<file path="src/rtl/uart_tx.sv">
// uart_tx: asynchronous serial transmitter.
// Frame is a start bit, DATA_WIDTH data bits sent LSB first, an optional
// parity bit and one stop bit. Each bit is held for OVERSAMPLE baud ticks.
// Build option: define UART_TX_PARITY_EN to include the parity bit
// (PARITY_ODD selects its sense); without it the frame is DATA_WIDTH+2 bits.
module uart_tx #(
  parameter int unsigned DATA_WIDTH = 8,
  parameter int unsigned OVERSAMPLE = 16,
  parameter int unsigned PARITY_ODD = 0
) (
  input  logic                  clock,
  input  logic                  reset,
  input  logic                  baud_tick,
  input  logic                  tx_start,
  input  logic [DATA_WIDTH-1:0] tx_data,
  output logic                  tx_serial,
  output logic                  tx_busy,
  output logic                  tx_done
);

  localparam int unsigned TW = $clog2(OVERSAMPLE);
  localparam int unsigned BW = (DATA_WIDTH > 1) ? $clog2(DATA_WIDTH) : 1;

  localparam logic [2:0] S_IDLE   = 3'd0;
  localparam logic [2:0] S_START  = 3'd1;
  localparam logic [2:0] S_DATA   = 3'd2;
`ifdef UART_TX_PARITY_EN
  localparam logic [2:0] S_PARITY = 3'd3;
`endif
  localparam logic [2:0] S_STOP   = 3'd4;

  logic [2:0]            state_q, state_d;
  logic [TW-1:0]         tick_q, tick_d;
  logic [BW-1:0]         bit_q, bit_d;
  logic [DATA_WIDTH-1:0] shift_q, shift_d;
  logic                  serial_q, serial_d;
  logic                  busy_q, busy_d;
  logic                  done_q, done_d;
  logic                  bit_end;

`ifdef UART_TX_PARITY_EN
  logic [DATA_WIDTH-1:0] data_q, data_d;
  logic                  parity_bit;

  // Parity from the latched copy so the live input can change freely.
  always_comb begin
    parity_bit = (^data_q) ^ (PARITY_ODD != 0);
  end
`endif

  // Next-state, counters and registered line value (line follows next state).
  always_comb begin
    state_d  = state_q;
    tick_d   = tick_q;
    bit_d    = bit_q;
    shift_d  = shift_q;
    done_d   = 1'b0;
    serial_d = 1'b1;
`ifdef UART_TX_PARITY_EN
    data_d   = data_q;
`endif
    bit_end  = baud_tick && (tick_q == TW'(OVERSAMPLE - 1));

    if (state_q == S_IDLE) begin
      if (tx_start) begin
        shift_d = tx_data;
`ifdef UART_TX_PARITY_EN
        data_d  = tx_data;
`endif
        tick_d  = '0;
        bit_d   = '0;
        state_d = S_START;
      end
    end else begin
      if (bit_end) begin
        tick_d = '0;
      end else if (baud_tick) begin
        tick_d = tick_q + 1'b1;
      end
    end

    case (state_q)
      S_START: begin
        if (bit_end) begin
          state_d = S_DATA;
        end
      end
      S_DATA: begin
        if (bit_end) begin
          shift_d = shift_q >> 1;
          if (bit_q == BW'(DATA_WIDTH - 1)) begin
            bit_d = '0;
`ifdef UART_TX_PARITY_EN
            state_d = S_PARITY;
`else
            state_d = S_STOP;
`endif
          end else begin
            bit_d = bit_q + 1'b1;
          end
        end
      end
`ifdef UART_TX_PARITY_EN
      S_PARITY: begin
        if (bit_end) begin
          state_d = S_STOP;
        end
      end
`endif
      S_STOP: begin
        if (bit_end) begin
          state_d = S_IDLE;
          done_d  = 1'b1;
        end
      end
      default: ;
    endcase

    case (state_d)
      S_START:  serial_d = 1'b0;
      S_DATA:   serial_d = shift_d[0];
`ifdef UART_TX_PARITY_EN
      S_PARITY: serial_d = parity_bit;
`endif
      default:  serial_d = 1'b1;
    endcase

    busy_d = (state_d != S_IDLE);
  end

  // State and output registers with synchronous reset.
  always_ff @(posedge clock) begin
    if (reset) begin
      state_q  <= S_IDLE;
      tick_q   <= '0;
      bit_q    <= '0;
      shift_q  <= '0;
      serial_q <= 1'b1;
      busy_q   <= 1'b0;
      done_q   <= 1'b0;
`ifdef UART_TX_PARITY_EN
      data_q   <= '0;
`endif
    end else begin
      state_q  <= state_d;
      tick_q   <= tick_d;
      bit_q    <= bit_d;
      shift_q  <= shift_d;
      serial_q <= serial_d;
      busy_q   <= busy_d;
      done_q   <= done_d;
`ifdef UART_TX_PARITY_EN
      data_q   <= data_d;
`endif
    end
  end

  assign tx_serial = serial_q;
  assign tx_busy   = busy_q;
  assign tx_done   = done_q;

endmodule

</file>
<file path="config.mk">
export PLATFORM = asap7
export DESIGN_NAME = uart_tx
export DESIGN_NICKNAME = d
export VERILOG_FILES = /design/src/rtl/uart_tx.sv
export SDC_FILE = /design/constraint.sdc
export NUM_CORES = 1
export LEC_CHECK = 0
export BUFFER_PORTS_ARGS = -buffer_cell BUFx2_ASAP7_75t_R
export CAP_MARGIN = 10
export CORE_MARGIN = 0.5
export CORE_UTILIZATION = 40
export CORNER = TC
export CTS_CLUSTER_DIAMETER = 40
export DETAILED_ROUTE_END_ITERATION = 10
export PLACE_DENSITY = 0.56
export SLEW_MARGIN = 20
export SYNTH_ARGS = -nofsm -noshare
export SYNTH_HDL_FRONTEND = slang
export SYNTH_SLANG_ARGS = --single-unit
export TNS_END_PERCENT = 1
</file>
<file path="constraint.sdc">
# times in ps, capacitances in fF
create_clock -name clock -period 335 [get_ports clock]
set_clock_uncertainty 15 [all_clocks]
set_input_delay 33.5 -clock clock [delete_from_list [all_inputs] [get_ports clock]]
set_output_delay 33.5 -clock clock [all_outputs]
set_load 1 [all_outputs]
</file>
<file path="asap7_excerpts/config.mk">
# Some lines of asap7/config.mk
# The design's config.mk overrides what is set with ?=.
export DONT_USE_CELLS          = *x1p*_ASAP7* *xp*_ASAP7*
export DONT_USE_CELLS          += SDF* ICG*
export IO_PLACER_H             ?= M4
export IO_PLACER_V             ?= M5
export PLACE_DENSITY ?= 0.60
export MIN_ROUTING_LAYER       ?= M2
export MIN_CLK_ROUTING_LAYER   ?= M4
export MAX_ROUTING_LAYER       ?= M7
</file>
<file path="asap7_excerpts/tech.lef">
# Some lines of asap7/lef/asap7_tech_1x_201209.lef
LAYER M2
  TYPE ROUTING ;
  DIRECTION HORIZONTAL ;
  WIDTH 0.018 ;
  PITCH 0.045 0.036 ;
END M2
LAYER M3
  TYPE ROUTING ;
  DIRECTION VERTICAL ;
  PITCH 0.036 ;
  WIDTH 0.018 ;
END M3
LAYER M4
  TYPE ROUTING ;
  DIRECTION HORIZONTAL ;
  PITCH 0.048 ;
  WIDTH 0.024 ;
END M4
LAYER M5
  TYPE ROUTING ;
  DIRECTION VERTICAL ;
  PITCH 0.048 ;
  WIDTH 0.024 ;
END M5
LAYER M6
  TYPE ROUTING ;
  DIRECTION HORIZONTAL ;
  PITCH 0.064 ;
  WIDTH 0.032 ;
END M6
LAYER M7
  TYPE ROUTING ;
  DIRECTION VERTICAL ;
  PITCH 0.064 ;
  WIDTH 0.032 ;
  TYPE ROUTING ;
  DIRECTION VERTICAL ;
END M7
# Some lines of asap7/lef/asap7sc7p5t_28_R_1x_220121a.lef
SITE asap7sc7p5t
  CLASS CORE ;
  SIZE 0.054 BY 0.270 ;
END asap7sc7p5t
</file>
<file path="asap7_excerpts/setRC.tcl">
# Some lines of asap7/setRC.tcl
# kohm/um and fF/um, for estimates until the routed wires are extracted.
set_layer_rc -layer M2 -resistance 4.62311E-02 -capacitance 1.84542E-01
set_layer_rc -layer M3 -resistance 3.63251E-02 -capacitance 1.53955E-01
set_layer_rc -layer M4 -resistance 2.03083E-02 -capacitance 1.89434E-01
set_layer_rc -layer M5 -resistance 1.93005E-02 -capacitance 1.71593E-01
set_layer_rc -layer M6 -resistance 1.18619E-02 -capacitance 1.76146E-01
set_layer_rc -layer M7 -resistance 1.25311E-02 -capacitance 1.47030E-01
set_wire_rc -signal -resistance 3.23151E-02 -capacitance 1.73323E-01
set_wire_rc -clock -resistance 5.13971E-02 -capacitance 1.44549E-01
</file>
<file path="asap7_excerpts/cells.lib">
/* Parts of the Liberty data used for synthesis and timing (excerpt, values as in the source). It
   holds, for a selection of cell families, the type with the most total area after synthesis of the
   first run. Some cells of the worst setup path after synthesis of the first run are included. Some
   of that path's arcs have their delay table, with only the index points near the path's slews and
   loads. Where several tables fit an arc's edges, the slowest sets its delay; tables that set no
   delay on this path are left out. The other tables are samples, cut to their first index points.
   Units and nominal conditions, the same in each file, are given once. Other cells, attributes and
   tables are omitted. */
/* asap7/lib/NLDM/asap7sc7p5t_AO_RVT_TT_nldm_211120.lib.gz */
library (asap7sc7p5t_AO_RVT_TT_nldm_211120) {
  delay_model : table_lookup;
  capacitive_load_unit (1,ff);
  leakage_power_unit : "1pW";
  time_unit : "1ps";
  voltage_unit : "1V";
  nom_temperature : 25;
  nom_voltage : 0.7;
  operating_conditions (PVT_0P7V_25C) {
    process : 1;
    temperature : 25;
    voltage : 0.7;
  }
  power_lut_template (power_template_7x7_x1) {
    variable_1 : input_transition_time;
    variable_2 : total_output_net_capacitance;
  }
  cell (AO21x1_ASAP7_75t_R) {
    area : 0.08748;
    leakage_power () {
      value : 121.333;
    }
    pin (Y) {
      direction : output;
      function : "(A1 * A2) + (B)";
      max_capacitance : 46.08;
      internal_power () {
        related_pin : "B";
        when : "(!A1 * !A2)";
        rise_power (power_template_7x7_x1) {
          index_1 ("5, 10, 20");
          index_2 ("0.72, 1.44");
          values ( \
            "0.101072, 0.105126", \
            "0.096912, 0.100737", \
            "0.092836, 0.0960597" \
          );
        }
      }
    }
    pin (A1) {
      direction : input;
      capacitance : 0.556025;
    }
    pin (A2) {
      direction : input;
      capacitance : 0.57002;
    }
    pin (B) {
      direction : input;
      capacitance : 0.570737;
    }
  }
}
/* asap7/lib/NLDM/asap7sc7p5t_OA_RVT_TT_nldm_211120.lib.gz */
library (asap7sc7p5t_OA_RVT_TT_nldm_211120) {
  lu_table_template (delay_template_7x7_x1) {
    variable_1 : input_net_transition;
    variable_2 : total_output_net_capacitance;
  }
  cell (OA211x2_ASAP7_75t_R) {
    area : 0.11664;
    leakage_power () {
      value : 158.446;
    }
    pin (Y) {
      direction : output;
      function : "(A1 * B * C) + (A2 * B * C)";
      max_capacitance : 92.16;
      timing () {
        related_pin : "B";
        timing_sense : positive_unate;
        timing_type : combinational;
        when : "(A1 * !A2 * C)";
        cell_rise (delay_template_7x7_x1) {
          index_1 ("5, 10, 20");
          index_2 ("1.44, 2.88, 5.76");
          values ( \
            "26.8818, 31.0281, 37.9467", \
            "28.1596, 32.3016, 39.224", \
            "30.5514, 34.6914, 41.607" \
          );
        }
      }
    }
    pin (A1) {
      direction : input;
      capacitance : 0.488092;
    }
    pin (A2) {
      direction : input;
      capacitance : 0.516908;
    }
    pin (B) {
      direction : input;
      capacitance : 0.393812;
    }
    pin (C) {
      direction : input;
      capacitance : 0.404454;
    }
  }
}
/* asap7/lib/NLDM/asap7sc7p5t_SEQ_RVT_TT_nldm_220123.lib */
library (asap7sc7p5t_SEQ_RVT_TT_nldm_220123) {
  power_lut_template (passive_power_template_7x1) {
    variable_1 : input_transition_time;
  }
  cell (DFFHQNx1_ASAP7_75t_R) {
    area : 0.2916;
    leakage_power () {
      value : 229.737;
    }
    pin (QN) {
      direction : output;
      function : "IQN";
      max_capacitance : 46.08;
    }
    pin (CLK) {
      direction : input;
      capacitance : 0.474736;
      internal_power () {
        when : "(!D * !QN)";
        fall_power (passive_power_template_7x1) {
          index_1 ("5, 10, 20");
          values ( \
            "0.573837, 0.570405, 0.564506" \
          );
        }
      }
    }
    pin (D) {
      direction : input;
      capacitance : 0.558822;
    }
    ff (IQN,IQNN) {
      clocked_on : "CLK";
      next_state : "!D";
    }
  }
}
/* asap7/lib/NLDM/asap7sc7p5t_SIMPLE_RVT_TT_nldm_211120.lib.gz */
library (asap7sc7p5t_SIMPLE_RVT_TT_nldm_211120) {
  lu_table_template (delay_template_7x7_x1) {
    variable_1 : input_net_transition;
    variable_2 : total_output_net_capacitance;
  }
  cell (AND2x2_ASAP7_75t_R) {
    area : 0.08748;
    pin (Y) {
      direction : output;
      function : "(A * B)";
      max_capacitance : 92.16;
      timing () {
        related_pin : "A";
        timing_sense : positive_unate;
        timing_type : combinational;
        cell_fall (delay_template_7x7_x1) {
          index_1 ("10, 20, 40");
          index_2 ("1.44, 2.88, 5.76");
          values ( \
            "21.725, 24.9537, 30.1952", \
            "25.4196, 28.5315, 33.8085", \
            "32.0602, 35.2617, 40.5906" \
          );
        }
      }
    }
    pin (A) {
      direction : input;
      capacitance : 0.483326;
    }
    pin (B) {
      direction : input;
      capacitance : 0.526322;
    }
  }
  cell (NAND2x1_ASAP7_75t_R) {
    area : 0.08748;
    leakage_power () {
      value : 91.2355;
    }
    pin (Y) {
      direction : output;
      function : "(!A) + (!B)";
      max_capacitance : 46.08;
      timing () {
        related_pin : "B";
        timing_sense : negative_unate;
        timing_type : combinational;
        cell_rise (delay_template_7x7_x1) {
          index_1 ("10, 20, 40");
          index_2 ("0.72, 1.44, 2.88");
          values ( \
            "10.162, 13.1686, 19.0423", \
            "13.3084, 16.7799, 22.6515", \
            "17.7759, 22.5123, 29.8862" \
          );
        }
      }
    }
    pin (A) {
      direction : input;
      capacitance : 0.990183;
    }
    pin (B) {
      direction : input;
      capacitance : 0.990331;
    }
  }
  cell (NOR2x1_ASAP7_75t_R) {
    area : 0.08748;
    leakage_power () {
      value : 82.0628;
    }
    pin (Y) {
      direction : output;
      function : "(!A * !B)";
      max_capacitance : 46.08;
    }
    pin (A) {
      direction : input;
      capacitance : 1.00136;
    }
    pin (B) {
      direction : input;
      capacitance : 1.01718;
    }
  }
  cell (NOR3x1_ASAP7_75t_R) {
    area : 0.16038;
    pin (Y) {
      direction : output;
      function : "(!A * !B * !C)";
      max_capacitance : 46.08;
      timing () {
        related_pin : "C";
        timing_sense : negative_unate;
        timing_type : combinational;
        cell_fall (delay_template_7x7_x1) {
          index_1 ("40, 80, 160");
          index_2 ("1.44, 2.88, 5.76, 11.52");
          values ( \
            "25.9402, 31.5475, 41.219, 59.9413", \
            "35.3639, 42.6859, 54.9793, 74.7082", \
            "48.478, 58.1734, 74.6701, 100.455" \
          );
        }
      }
    }
    pin (A) {
      direction : input;
      capacitance : 1.31584;
    }
    pin (B) {
      direction : input;
      capacitance : 1.27821;
    }
    pin (C) {
      direction : input;
      capacitance : 1.2352;
    }
  }
}
</file>
# Yosys cells after proc, flatten, opt, wreduce, memory -nomap -nowiden
# Index checks and enable logic that the tools add are counted.
dict set report op_classes {
  add_sub_neg 2
  eq_ne 8
  n_mux 22
  bitwise_logic 1
  n_reduce_logical 6
}
# cell count
set ops {}
lappend ops {{2-to-1 mux 3 bit} 11}
lappend ops {{2-to-1 mux 8 bit} 4}
lappend ops {{2-to-1 mux 4 bit} 4}
lappend ops {{one-hot mux 3 bit (3 select lines)} 1}
lappend ops {{equality test 3 x 1 -> 1 bit, second input constant} 2}
lappend ops {{equality test 3 x 2 -> 1 bit, second input constant} 2}
lappend ops {{equality test 3 bit, second input constant} 2}
lappend ops {{nonzero test 3 bit} 2}
lappend ops {{adder 4 x 1 -> 4 bit, second input constant} 1}
lappend ops {{equality test 4 bit, second input constant} 1}
lappend ops {{adder 3 x 1 -> 3 bit, second input constant} 1}
lappend ops {{logical NOT 3 bit} 1}
lappend ops {{inequality test 2 bit, second input constant} 1}
lappend ops {{one-hot mux 1 bit (2 select lines)} 1}
lappend ops {{AND reduction 2 bit} 1}
lappend ops {{OR reduction 2 bit} 1}
lappend ops {{logical AND 1 bit} 1}
lappend ops {{2-to-1 mux 1 bit} 1}
lappend ops {{inverter 1 bit} 1}
dict set report word_totals {
  reg_bits 21
  out_inout_bits 3
  elab_cells 46
}

# Logic depth before layout (Yosys ltp)
# Gate-level depths: netlist of the first run.
dict set report logic_depth {
  ltp_word 7
  ltp_mapped 8
  depth_no_buf 5
}

# Worst setup path before layout of the first run
# OpenSTA, ideal clock, no wires.
dict set report synth_timing {
  kind {register to register}
  startpoint {reg tick_q[1]}
  endpoint {reg shift_q[5]}
  setup_ps 20.2
  t_arrival_ps 246.6
  required_ps 299.8
  setup_slack_ps 53.2
  stages_incl_launch_ff 8
  n_path_buf 2
  synth_period_minus_slack_ps 281.8
  path_cell_list {DFFHQNx1 -> NOR3x1 -> AND3x1 -> BUFx3 -> AND2x2 -> BUFx3 -> NAND2x1 -> OA211x2}
}
dict set report synth_between {
  elab_chain_cells 4
}
# element line
set synth_lines {}
lappend synth_lines {{start: declaration} 33} ;# logic [TW-1:0] tick_q, tick_d;
lappend synth_lines {{start signal: assignment} 146} ;# tick_q <= tick_d;
lappend synth_lines {{equality test 4 bit} 62} ;# bit_end = baud_tick && (tick_q == TW'(OVERSAMPLE - 1));
lappend synth_lines {{logical AND 1 bit} 62}
lappend synth_lines {{2-to-1 mux 8 bit} 89} ;# if (bit_end) begin
lappend synth_lines {{2-to-1 mux 8 bit} 82} ;# case (state_q)
lappend synth_lines {{end signal: assignment} 148} ;# shift_q <= shift_d;
lappend synth_lines {{end: declaration} 35} ;# logic [DATA_WIDTH-1:0] shift_q, shift_d;
# No other way between the ends.
# A chain may end at the register's enable or synchronous reset.

# Final worst setup path of the first run
dict set report layout_timing {
  startpoint {reg tick_q[1]}
  endpoint {reg serial_q (netlist: tx_serial)}
}
dict set report layout_between {
  elab_chain_cells 6
  word_cells_on_any_way 11
  classes_between {eq/ne: 3; mux: 7; reduce/logical: 1}
}
# element line
set layout_lines {}
lappend layout_lines {{equality test 4 bit (*)} 62}
lappend layout_lines {{logical AND 1 bit (*)} 62}
lappend layout_lines {{2-to-1 mux 3 bit, on equally long branches} {111, 84, 89}}
lappend layout_lines {{one-hot mux 3 bit (3 select lines)} 82}
lappend layout_lines {{equality test 3 x 2 -> 1 bit / equality test 3 x 1 -> 1 bit (equally long branches)} 119} ;# case (state_d)
lappend layout_lines {{one-hot mux 1 bit (2 select lines) (*)} 119}
lappend layout_lines {{end signal: assignment} 149} ;# serial_q <= serial_d;
lappend layout_lines {{end: declaration} 36} ;# logic serial_q, serial_d;
# Mark *: on every way between the ends. The rest lies on a longest branch, timed or not.

# The excerpt's cells in the synthesized netlist of the first run
# cell_type count total_area_um2
set synth_cells_by_type {}
lappend synth_cells_by_type {DFFHQNx1 21 6.124}
lappend synth_cells_by_type {AO21x1 12 1.050}
lappend synth_cells_by_type {NAND2x1 11 0.962}
lappend synth_cells_by_type {NOR2x1 11 0.962}
lappend synth_cells_by_type {OA211x2 7 0.816}
lappend synth_cells_by_type {AND2x2 5 0.437}
lappend synth_cells_by_type {NOR3x1 2 0.321}
lappend synth_cells_by_type {{other types (19)} 65 5.817}
lappend synth_cells_by_type {{all cells} 134 16.490}

# Cell delays on the worst setup path before layout of the first run
# OpenSTA, ideal clock, no wires.
dict set report synth_launch {
  kind {register to register}
  launch_clock_arrival_ps 0.0
}
# cell_type pins edges input_slew_ps fanout output_load_fF arc_delay_ps out_arrival_ps
set synth_path_arcs {}
lappend synth_path_arcs {DFFHQNx1 CLK->QN rise->rise 0.0 6 4.39 65.0 65.0}
lappend synth_path_arcs {NOR3x1 C->Y rise->fall 49.6 5 3.03 34.8 99.7}
lappend synth_path_arcs {AND3x1 C->Y fall->fall 37.9 1 0.63 25.1 124.8}
lappend synth_path_arcs {BUFx3 A->Y fall->fall 8.6 7 5.71 23.8 148.6}
lappend synth_path_arcs {AND2x2 A->Y fall->fall 17.4 5 4.19 30.0 178.5}
lappend synth_path_arcs {BUFx3 A->Y fall->fall 19.2 10 7.16 29.3 207.8}
lappend synth_path_arcs {NAND2x1 B->Y fall->rise 20.6 1 0.39 11.9 219.7}
lappend synth_path_arcs {OA211x2 B->Y rise->rise 15.5 1 0.56 26.9 246.6}
dict set report synth_path_end {
  t_arrival_ps 246.6
  required_ps 299.8
  setup_slack_ps 53.2
}

==> results by group, run 1 <==
Critical path
  • Critical path capture point: tx_serial$_SDFF_PP1_
  • Startpoint types: register
  • RR Startpoint: tick_q[1]$_SDFFE_PP0P_
  • Reg-to-reg endpoint: tx_serial$_SDFF_PP1_
  • Critical Path AT: between 300 and 400 ps
  • Critical path type: reg2reg
  • Cells on worst reg2reg path: 5
  • Critical path fanouts, max: 7
  • WP data required: between 300 and 400 ps
  • CP Capture Type: register
  • Reg2Reg Setup Slack: roughly 37 ps
  • Critical Path Start: tick_q[1]$_SDFFE_PP0P_

Synthesis
  • Main synth FF type: DFFHQNx1
  • Area leader, netlist: DFFHQNx1
  • Library cells used by synthesis: 26
  • Flops & latches, synth: 21
  • Yosys warnings: 1
  • Fraction of registers with async set/reset: 0
  • Post-Synthesis Net Count: 146
  • Post-synthesis sequential area ratio: 0.371
  • Mapped Area: 16.5 µm²
  • Average size of a mapped cell: between 0.1 and 0.15 µm²
  • Synth top area share: 0.371
  • Synth top area cells: DFFHQNx1 37%, AO21x1 6.4%, NAND2x1 5.8%
  • Post-Synthesis Cells: about 130

Placement
  • Placed Cells: ~190
  • Final HPWL DP: slightly below 200 µm
  • Final GP Congestion: about 0.47
  • Port Buffer Count: 14

STA
  • Unrepaired setup endpoints after global routing: false
  • Slew Limit Fails: 0
  • Post-route minimum period: between 200 and 300 ps
  • TNS Setup: 0 ps
  • Worst slew pin tran: approximately 70 ps
  • Setup violators final: 0
  • Final Hold Viols: 0
  • Period Utilization, post-route: 0.888
  • Worst slew margin: 0.782
  • Fmax: ~3.4 GHz

GRT
  • First-pass GRT wire length: roughly 430 µm
  • GRT Overall Usage: 0.0601
  • Vias in the first global route: roughly 1100
  • Total grt overflow: 0
  • Largest net degree at the start of global routing: 17

Clock network
  • CTS H-tree lvls: 1
  • CTS max path bufs: 2
  • Later-pin clock latency in the skew report: around 47 ps
  • TritonCTS Buffers: 3
  • Clock root buffer: BUFx2
  • Post_cts resized: 0
  • CTS tree: done
  • Clock sinks: 21
  • Worst-path clk slew: 35 ps

Power
  • Total power: ~130 µW
  • Static Leak: roughly 15 nW
  • Power density over the cells: ~7100 nW/µm²
  • Max VDD drop: between 1.5 and 2 mV

Status
  • Outcome: complete, no violations

Drt
  • Antenna Nets Post-Route: 0
  • Drt wl/cell: roughly 1.3 µm
  • Initial DRC Count: 32
  • DR WL M4: about 15 µm
  • DRC: 0
  • Via count: 1156
  • M3 wire len: ~120 µm
  • Drt first pass iters: 2
  • DRT M2 WL: about 120 µm
  • Drt total wl: around 260 µm
  • DR vias/cell: 5.96

Die
  • Die height: 7.42 µm
  • Die ar.: approximately 55 µm²
  • Initial Utilization: 0.417
  • Core Box Area: roughly 40 µm²
  • I/O pin count: 15
  • Site Rows: 23
  • Die Width: about 7.4 µm

Flow run
  • Max-Cap Viols: 0

Hold path
  • Hold Crit Class: in2reg

Cells and area
  • Fillers: between 200 and 250
  • Share of post-route cells with drive strength above 1: 0.277
  • Non-Filler Instances: about 190
  • Diodes inserted: 0
  • Seq. cell area: around 6 µm²
  • Area of the multi-input gates: approximately 9 µm²
  • Final nets: 161
  • Area growth syn-to-layout: 13.9%
area by class of cell:
| type | count | share of cell area |
|---|---|---|
| Tap cell | 46 | 0.0714 |
| Multi-Input combinational cell | 89 | 0.480 |
| Clock buffer | 4 | 0.0155 |
| Sequential cell | 21 | 0.326 |
| Timing Repair Buffer | 17 | 0.0675 |
| Inverter | 17 | 0.0396 |
cell usage after synthesis (2+ instances only):
cell and instances:
NOR3x1 2, BUFx2 4, OR3x1 6, OAI21x1 2, OR4x1 2, OA211x2 7
OR5x1 2, BUFx3 2, DFFHQNx1 21, NOR2x1 11, AND4x1 4, AND3x1 5
AOI21x1 6, OA21x2 7, AO21x1 12, INVx1 17, AND2x2 5, NAND2x1 11
repair_timing:
item | in CTS | in global routing
hold buffers | 1 | 0
endpoints found under the hold margin | 4 | 0
setup endpoints to repair | 0 | 0
setup buffers | 0 | 0
cells in the final DEF, fill, tap and decap left out, drive strengths merged:
cell	count
NAND3	1
AOI22	1
AOI221	1
AND2	5
AO32	1
NOR2	11
NOR3	2
OA21	7
OA211	7
OR2	1
AO21	12
AOI211	1
DFFHQN	21
OR4	2
OAI21	2
INV	17
BUF	21
OR5	2
NAND2	11
AND4	4
AOI21	6
AND5	1
AND3	5
OR3	6
report_power, final:
group / internal, mW / leakage (nW) / switching [mW]
Sequential: 0.0767 / 4.67 / 0.00200
Combinational: 0.00938 / 10.3 / 0.00976
Clock: 0.0122 / 0.273 / 0.0224
registers in the layout, indices dropped and copies added, names as in the netlist:
signal and cells:
shift_q 8, tick_q 4, bit_q 3, state_q 3
tx_busy 1, tx_done 1, tx_serial 1
critical path, cell delays in order, from the launching register on:
cell	delay [ps]
DFFHQNx1	77
NOR3x1	33
AND3x1	54
AOI221x1	35
OA211x2	40
OR5x1	44
kinds of logic (layout without fill, tap and decap cells):
family                 count (synthesis)  after routing  synth area share
AND/OR/NAND/NOR                       51             51             0.294
AO/OA/AOI/OAI                         38             38             0.252
buffers and inverters                 24             38            0.0822
flip-flops                            21             21             0.371
per-stage QoR:
step           hold WS (ps)  area, µm²  utilization  setup slack (ps)
2_1_floorplan          25.6       16.5            -              53.2
3_3_place_gp           45.2       18.4        0.465              41.9
3_5_place_dp           44.7       18.4        0.465              38.7
4_1_cts                5.70       18.8        0.475              38.1
5_1_grt                3.93       18.8        0.475              27.1
6_report               7.59       18.8        0.475              37.5
how the worst min path moves through the flow:
stage,from,to,slack (ps),cells after the start
floorplan,reset,shift_q[7]$_SDFF_PP0_,26,2
global placement,shift_q[2]$_SDFF_PP0_,shift_q[1]$_SDFF_PP0_,45,1
detailed placement,shift_q[2]$_SDFF_PP0_,shift_q[1]$_SDFF_PP0_,45,1
CTS,baud_tick,tx_done$_SDFF_PP0_,6,3
global route,baud_tick,tx_done$_SDFF_PP0_,4,3
finish,baud_tick,tx_done$_SDFF_PP0_,8,3
per-layer routing:
metal | GRT usage | part of all wire | vias to the layer above
M1 | - | - | 491
M2 | 0.139 | 0.46 | 612
M3 | 0.114 | 0.45 | 44
M4 | 0.0162 | 0.058 | 9
M5 | 0.0256 | 0.027 | 0
M6 | 0 | 0 | 0
M7 | 0 | 0 | -
No activity file was read; power rests on OpenSTA's default activity.
==> inputs of run 2 (changes only) <==
==> constraint.sdc (replaced) <==
# times in ps, capacitances in fF
create_clock -name clock -period 335 [get_ports clock]
set_clock_uncertainty 15 [all_clocks]
set_input_delay 16.75 -clock clock [delete_from_list [all_inputs] [get_ports clock]]
set_output_delay 16.75 -clock clock [all_outputs]
set_load 1 [all_outputs]
==> run 2 against run 1 <==
Net effect:
- clock power barely moved
- sequential power about the same
- non-clock buffer count is 11 higher
- wire length rose by 2.7%
- critical endpoint unchanged
- worst hold slack worse by 0.61 ps
- fmax rose by 0.15%
- die area unchanged
- sequential cell count is the same
- register-to-register slack about the same
- worst setup slack better by 0.45 ps
==> results by group, run 2 (synthesized netlist as in run 1, its figures left out) <==
Critical path
  • WP data required: between 300 and 400 ps
  • CP Capture Type: register
  • Startpoint types: register
  • Reg2Reg Setup Slack: 38 ps
  • Critical Path AT: 331 ps
  • RR Startpoint: tick_q[1]$_SDFFE_PP0P_
  • Critical Path Start: tick_q[1]$_SDFFE_PP0P_
  • Critical path type: reg2reg
  • Critical path fanouts, max: 7

Hold path
  • Hold Crit Class: in2reg
  • Hold wc startpoint: reset

Placement
  • Final GP Congestion: approximately 0.47
  • Final HPWL DP: 194 µm
  • Port Buffer Count: 14

STA
  • Final Hold Viols: 0
  • Unrepaired setup endpoints after global routing: false
  • TNS Setup: 0 ps
  • Min Hold Slack: between 6 and 7 ps
  • Setup violators final: 0
  • Worst slew pin tran: between 70 and 80 ps
  • Period Utilization, post-route: 0.887
  • Slew Limit Fails: 0
  • Fmax: 3.37 GHz
  • Post-route minimum period: about 300 ps
  • Worst slew margin: 0.777

Drt
  • Initial DRC Count: 26
  • Via count: roughly 1200
  • DRT M2 WL: between 100 and 150 µm
  • Drt wl/cell: roughly 1.3 µm
  • M3 wire len: between 100 and 150 µm
  • DRC: 0
  • Drt first pass iters: 2
  • Antenna Nets Post-Route: 0
  • Drt total wl: 267 µm
  • DR WL M4: roughly 13 µm
  • DR vias/cell: between 5 and 6

Power
  • Static Leak: ~16 nW
  • Power density over the cells: between 6000 and 7000 nW/µm²
  • Max VDD drop: between 1.5 and 2 mV

Die
  • Core Box Area: 39.6 µm²
  • Die height: ~7.4 µm
  • Initial Utilization: 0.417
  • Site Rows: 23
  • I/O pin count: 15
  • Die Width: between 7 and 8 µm
  • Die ar.: 55.1 µm²

Clock network
  • CTS tree: done
  • Clock root buffer: BUFx2
  • Worst-path clk slew: about 36 ps
  • CTS H-tree lvls: 1
  • Clock sinks: 21
  • Later-pin clock latency in the skew report: 47 ps
  • TritonCTS Buffers: 3
  • CTS max path bufs: 2

GRT
  • Largest net degree at the start of global routing: 17
  • Vias in the first global route: 1137
  • First-pass GRT wire length: about 450 µm
  • GRT Overall Usage: 0.0626
  • Total grt overflow: 0

Flow run
  • Max-Cap Viols: 0

Cells and area
  • Diodes inserted: 0
  • Area growth syn-to-layout: 18.7%
  • Share of post-route cells with drive strength above 1: 0.327
  • Most frequent cells in the layout: 30 x BUFx2, 21 x DFFHQNx1, 17 x INVx1
  • Largest register by flop count: shift_q
  • Fillers: ~230
  • Largest regs: shift_q x8, tick_q x4
  • Max reg flops: 8
  • Final nets: 172
  • Most common cell after layout, fill and taps aside: BUFx2

Status
  • Outcome: complete, no violations
[run 2: area by class of cell]
type                       instances  area [µm²]  share of cell area
multi-input combinational         89        9.01               0.460
inverter                          17       0.744              0.0380
clock buffer                       4       0.292              0.0149
timing repair buffer              28        2.07               0.106
tap                               46        1.34              0.0685
sequential                        21        6.12               0.313
[run 2: worst paths after layout]
path,cells past startpoint,end
hold reg to reg,1,shift_q[1]$_SDFF_PP0_
hold / removal,4,bit_q[0]$_SDFF_PP0_
setup / recovery,5,tx_serial$_SDFF_PP1_
setup reg to reg,5,tx_serial$_SDFF_PP1_
[run 2: what timing repair did]
action | in CTS | in global routing
hold buffers | 12 | 0
setup buffers | 0 | 0
endpoints found under the hold margin | 17 | 0
gates resized for setup | 0 | 0
[run 2: through the flow]
stage | setup slack [ps] | std cells | power [mW] | utilization | instance area (µm²)
after global routing | 27.2 | 205 | 0.139 | 0.495 | 19.6
after CTS | 38.1 | 205 | 0.136 | 0.495 | 19.6
after global placement | 41.9 | 189 | 0.101 | 0.465 | 18.4
after floorplan | 53.2 | 134 | 0.0969 | - | 16.5
after detailed placement | 38.7 | 189 | 0.101 | 0.465 | 18.4
final | 37.9 | 205 | 0.135 | 0.495 | 19.6
[run 2: power by group]
part / total [mW] / internal [mW] / switching [mW] / leakage [nW]
clock: 0.0347 / 0.0122 / 0.0225 / 0.273
combinational: 0.0213 / 0.0110 / 0.0103 / 11.0
sequential: 0.0787 / 0.0767 / 0.00199 / 4.67
total: 0.135 / 0.0999 / 0.0348 / 16.0
[run 2: worst max-delay path: stages, from the launching register on]
cell and delay, ps:
DFFHQNx1 77, NOR3x1 33, AND3x1 54, AOI221x1 35
OA211x2 40, OR5x1 44
[run 2: layer usage]
layer / track usage / share of wire / vias up
M7: 0 / 0 / -
M2: 0.142 / 0.45 / 633
M1: - / - / 513
M3: 0.122 / 0.47 / 38
M4: 0.0170 / 0.049 / 9
M6: 0 / 0 / 0
M5: 0.0241 / 0.022 / 0
==> inputs of run 3 (changes only) <==
- ABC_AREA: not set -> 1
- CORE_MARGIN: 0.5 -> 1.5
==> run 3 against run 2 <==
Net effect:
- final cell count up 2.0%
- sequential cell count unchanged
- design area up 4.5%
- sequential power up 1%
- fmax up 11%
- via count down 4.7%
- critical path type unchanged
- critical endpoint is now tick_q[2]$_SDFFE_PP0P_
==> results by group, run 3 <==
STA
  • Period Utilization, post-route: 0.798
  • Fmax: 3.74 GHz
  • Unrepaired setup endpoints after global routing: false
  • Setup violators final: 0
  • TNS Setup: 0 ps
  • Final Hold Viols: 0
  • Worst slew margin: 0.732
  • Slew Limit Fails: 0
  • Post-route minimum period: 267 ps
  • Worst slew pin tran: 85.7 ps

Drt
  • DRC: 0
  • Drt wl/cell: 1.30 µm
  • M3 wire len: between 100 and 150 µm
  • DR vias/cell: 5.44
  • Via count: ~1100
  • Initial DRC Count: 13
  • DR WL M4: approximately 23 µm
  • Drt total wl: 271 µm
  • Drt first pass iters: 2
  • Antenna Nets Post-Route: 0
  • DRT M2 WL: between 100 and 150 µm

Cells and area
  • Non-Filler Instances: 209
  • Post-route cell area: ~20 µm²
  • Seq. cell area: ~6 µm²
  • Final nets: 176
  • Area of the multi-input gates: around 10 µm²
  • Most frequent cells in the layout: 28 x BUFx2, 21 x DFFHQNx1, 19 x INVx1
  • Diodes inserted: 0
  • Most common cell after layout, fill and taps aside: BUFx2
  • Area growth syn-to-layout: 17.8%
  • Largest regs: shift_q x8, tick_q x4
  • Largest register by flop count: shift_q
  • Fillers: 222
  • Max reg flops: 8
  • Share of post-route cells with drive strength above 1: 0.362

Power
  • Power density over the cells: between 6000 and 7000 nW/µm²
  • Max VDD drop: between 1.5 and 2 mV
  • Total power: 139 µW
  • Static Leak: approximately 16 nW

Synthesis
  • Fraction of registers with async set/reset: 0
  • Main synth FF type: DFFHQNx1
  • Post-synthesis sequential area ratio: 0.353
  • Synth top area share: 0.353
  • Flops & latches, synth: 21
  • Average size of a mapped cell: approximately 0.13 µm²
  • Area leader, netlist: DFFHQNx1
  • Library cells used by synthesis: 26
  • Most common cell in the synthesized netlist: DFFHQNx1
  • Post-Synthesis Net Count: 150
  • Yosys warnings: 1
  • Mapped Area: 17.4 µm²
  • Commonest cells in the netlist: 21 x DFFHQNx1, 19 x INVx1, 17 x NOR2x1
  • Synth top area cells: DFFHQNx1 35%, NOR2x1 8.6%, NAND2x1 8.1%
  • Post-Synthesis Cells: 138

GRT
  • Total grt overflow: 0
  • Vias in the first global route: 1109
  • Largest net degree at the start of global routing: 20
  • First-pass GRT wire length: around 470 µm
  • GRT Overall Usage: 0.0391

Placement
  • Final GP Congestion: between 0.4 and 0.5
  • Placed Cells: 195
  • Port Buffer Count: 14
  • Final HPWL DP: between 200 and 250 µm
  • Placed Area: between 15 and 20 µm²

Critical path
  • Critical Path, Cell by Cell: NAND3x2 -> NOR2x2 -> INVx1 -> AO21x1 -> AND4x1
  • Max stage delay cell, worst path: DFFHQNx1
  • WP data required: 355 ps
  • Critical path fanouts, max: 19
  • Critical path type: reg2reg
  • Startpoint types: register
  • Critical Path AT: between 200 and 300 ps
  • CP Capture Type: register
  • Slowest stage delay, CP: around 82 ps

Clock network
  • CTS tree: done
  • Clock sinks: 21
  • CTS H-tree lvls: 1
  • Later-pin clock latency in the skew report: roughly 47 ps
  • TritonCTS Buffers: 3
  • Clock root buffer: BUFx2
  • Worst-path clk slew: around 36 ps
  • CTS max path bufs: 2

Flow run
  • Max-Cap Viols: 0

Die
  • Initial Utilization: 0.428
  • Die Width: around 9.6 µm
  • I/O pin count: 15
  • Die ar.: 91.9 µm²
  • Site Rows: 23
  • Die height: roughly 9.6 µm
  • Core Box Area: approximately 40 µm²

Status
  • Outcome: complete, no violations

Hold path
  • Hold Crit Class: in2reg
==> run 3: cell types whose count changed in the layout (fill, tap and decap cells not counted), moves of 3 or more <==
cell     previous run  this run
AND3x1              5         2
AND4x1              4         1
AOI21x1             6         3
NAND2x1            11        16
NAND3x1             1         4
NOR2x1             11        17
NOR2x2              0         4
OAI21x1             2         5
OR3x1               6         2
==> run 3: cell families after synthesis <==
family | after synthesis | synth area share
buffers and inverters | 24 | 0.0730
XOR/XNOR | 1 | 0.00924
AO/OA/AOI/OAI | 33 | 0.200
flip-flops | 21 | 0.353
AND/OR/NAND/NOR | 59 | 0.365
==> run 3: area by class of cell <==
class	count	share of cell area
timing repair buffer	24	0.0855
inverter	21	0.0478
tap	46	0.0656
sequential	21	0.299
multi-input combinational	93	0.488
clock buffer	4	0.0143
==> run 3: path summary, 6_finish.rpt <==
check | from | to | slack [ps] | cells past startpoint
max | state_q[1]$_SDFF_PP0_ | tick_q[2]$_SDFFE_PP0P_ | 68 | 5
max reg2reg | state_q[1]$_SDFF_PP0_ | tick_q[2]$_SDFFE_PP0P_ | 68 | 5
min reg2reg | shift_q[4]$_SDFF_PP0_ | shift_q[3]$_SDFF_PP0_ | 50 | 2
min | reset | tx_busy$_SDFF_PP0_ | 2 | 4
==> run 3: stage by stage <==
| step | hold WS, ps | setup slack, ps | utilization |
|---|---|---|---|
| after floorplan | 24.0 | 83.8 | - |
| after global placement | 32.3 | 75.3 | 0.479 |
| after detailed placement | 32.7 | 73.9 | 0.479 |
| after CTS | 1.58 | 71.9 | 0.504 |
| after global routing | 2.75 | 61.2 | 0.504 |
| final | 1.80 | 67.8 | 0.504 |
==> run 3: metal layers <==
layer,vias to the layer above,GRT usage,part of all wire
M1,496,-,-
M2,586,0.0907,0.44
M3,47,0.0740,0.45
M4,8,0.0136,0.085
M5,0,0.0122,0.026
M6,0,0,0
M7,-,0,0
==> run 3: critical path, delay by kind of cell, from the launching register on <==
family	cells	cell delay, ps
AOI/OAI and AO/OA	1	21
DFF	1	82
buffers and inverters	1	25
and+or+nand+nor	3	105
==> run 3: power by group <==
group / switching [mW] / internal (mW)
clock: 0.0226 / 0.0122
sequential: 0.00238 / 0.0773
combinational: 0.0126 / 0.0119
==> run 3: repair_timing <==
item / 4_1_cts / 5_1_grt
resized for setup: 0 / 0
setup buffers: 0 / 0
hold endpoints to repair: 11 / 0
hold buffers: 10 / 0
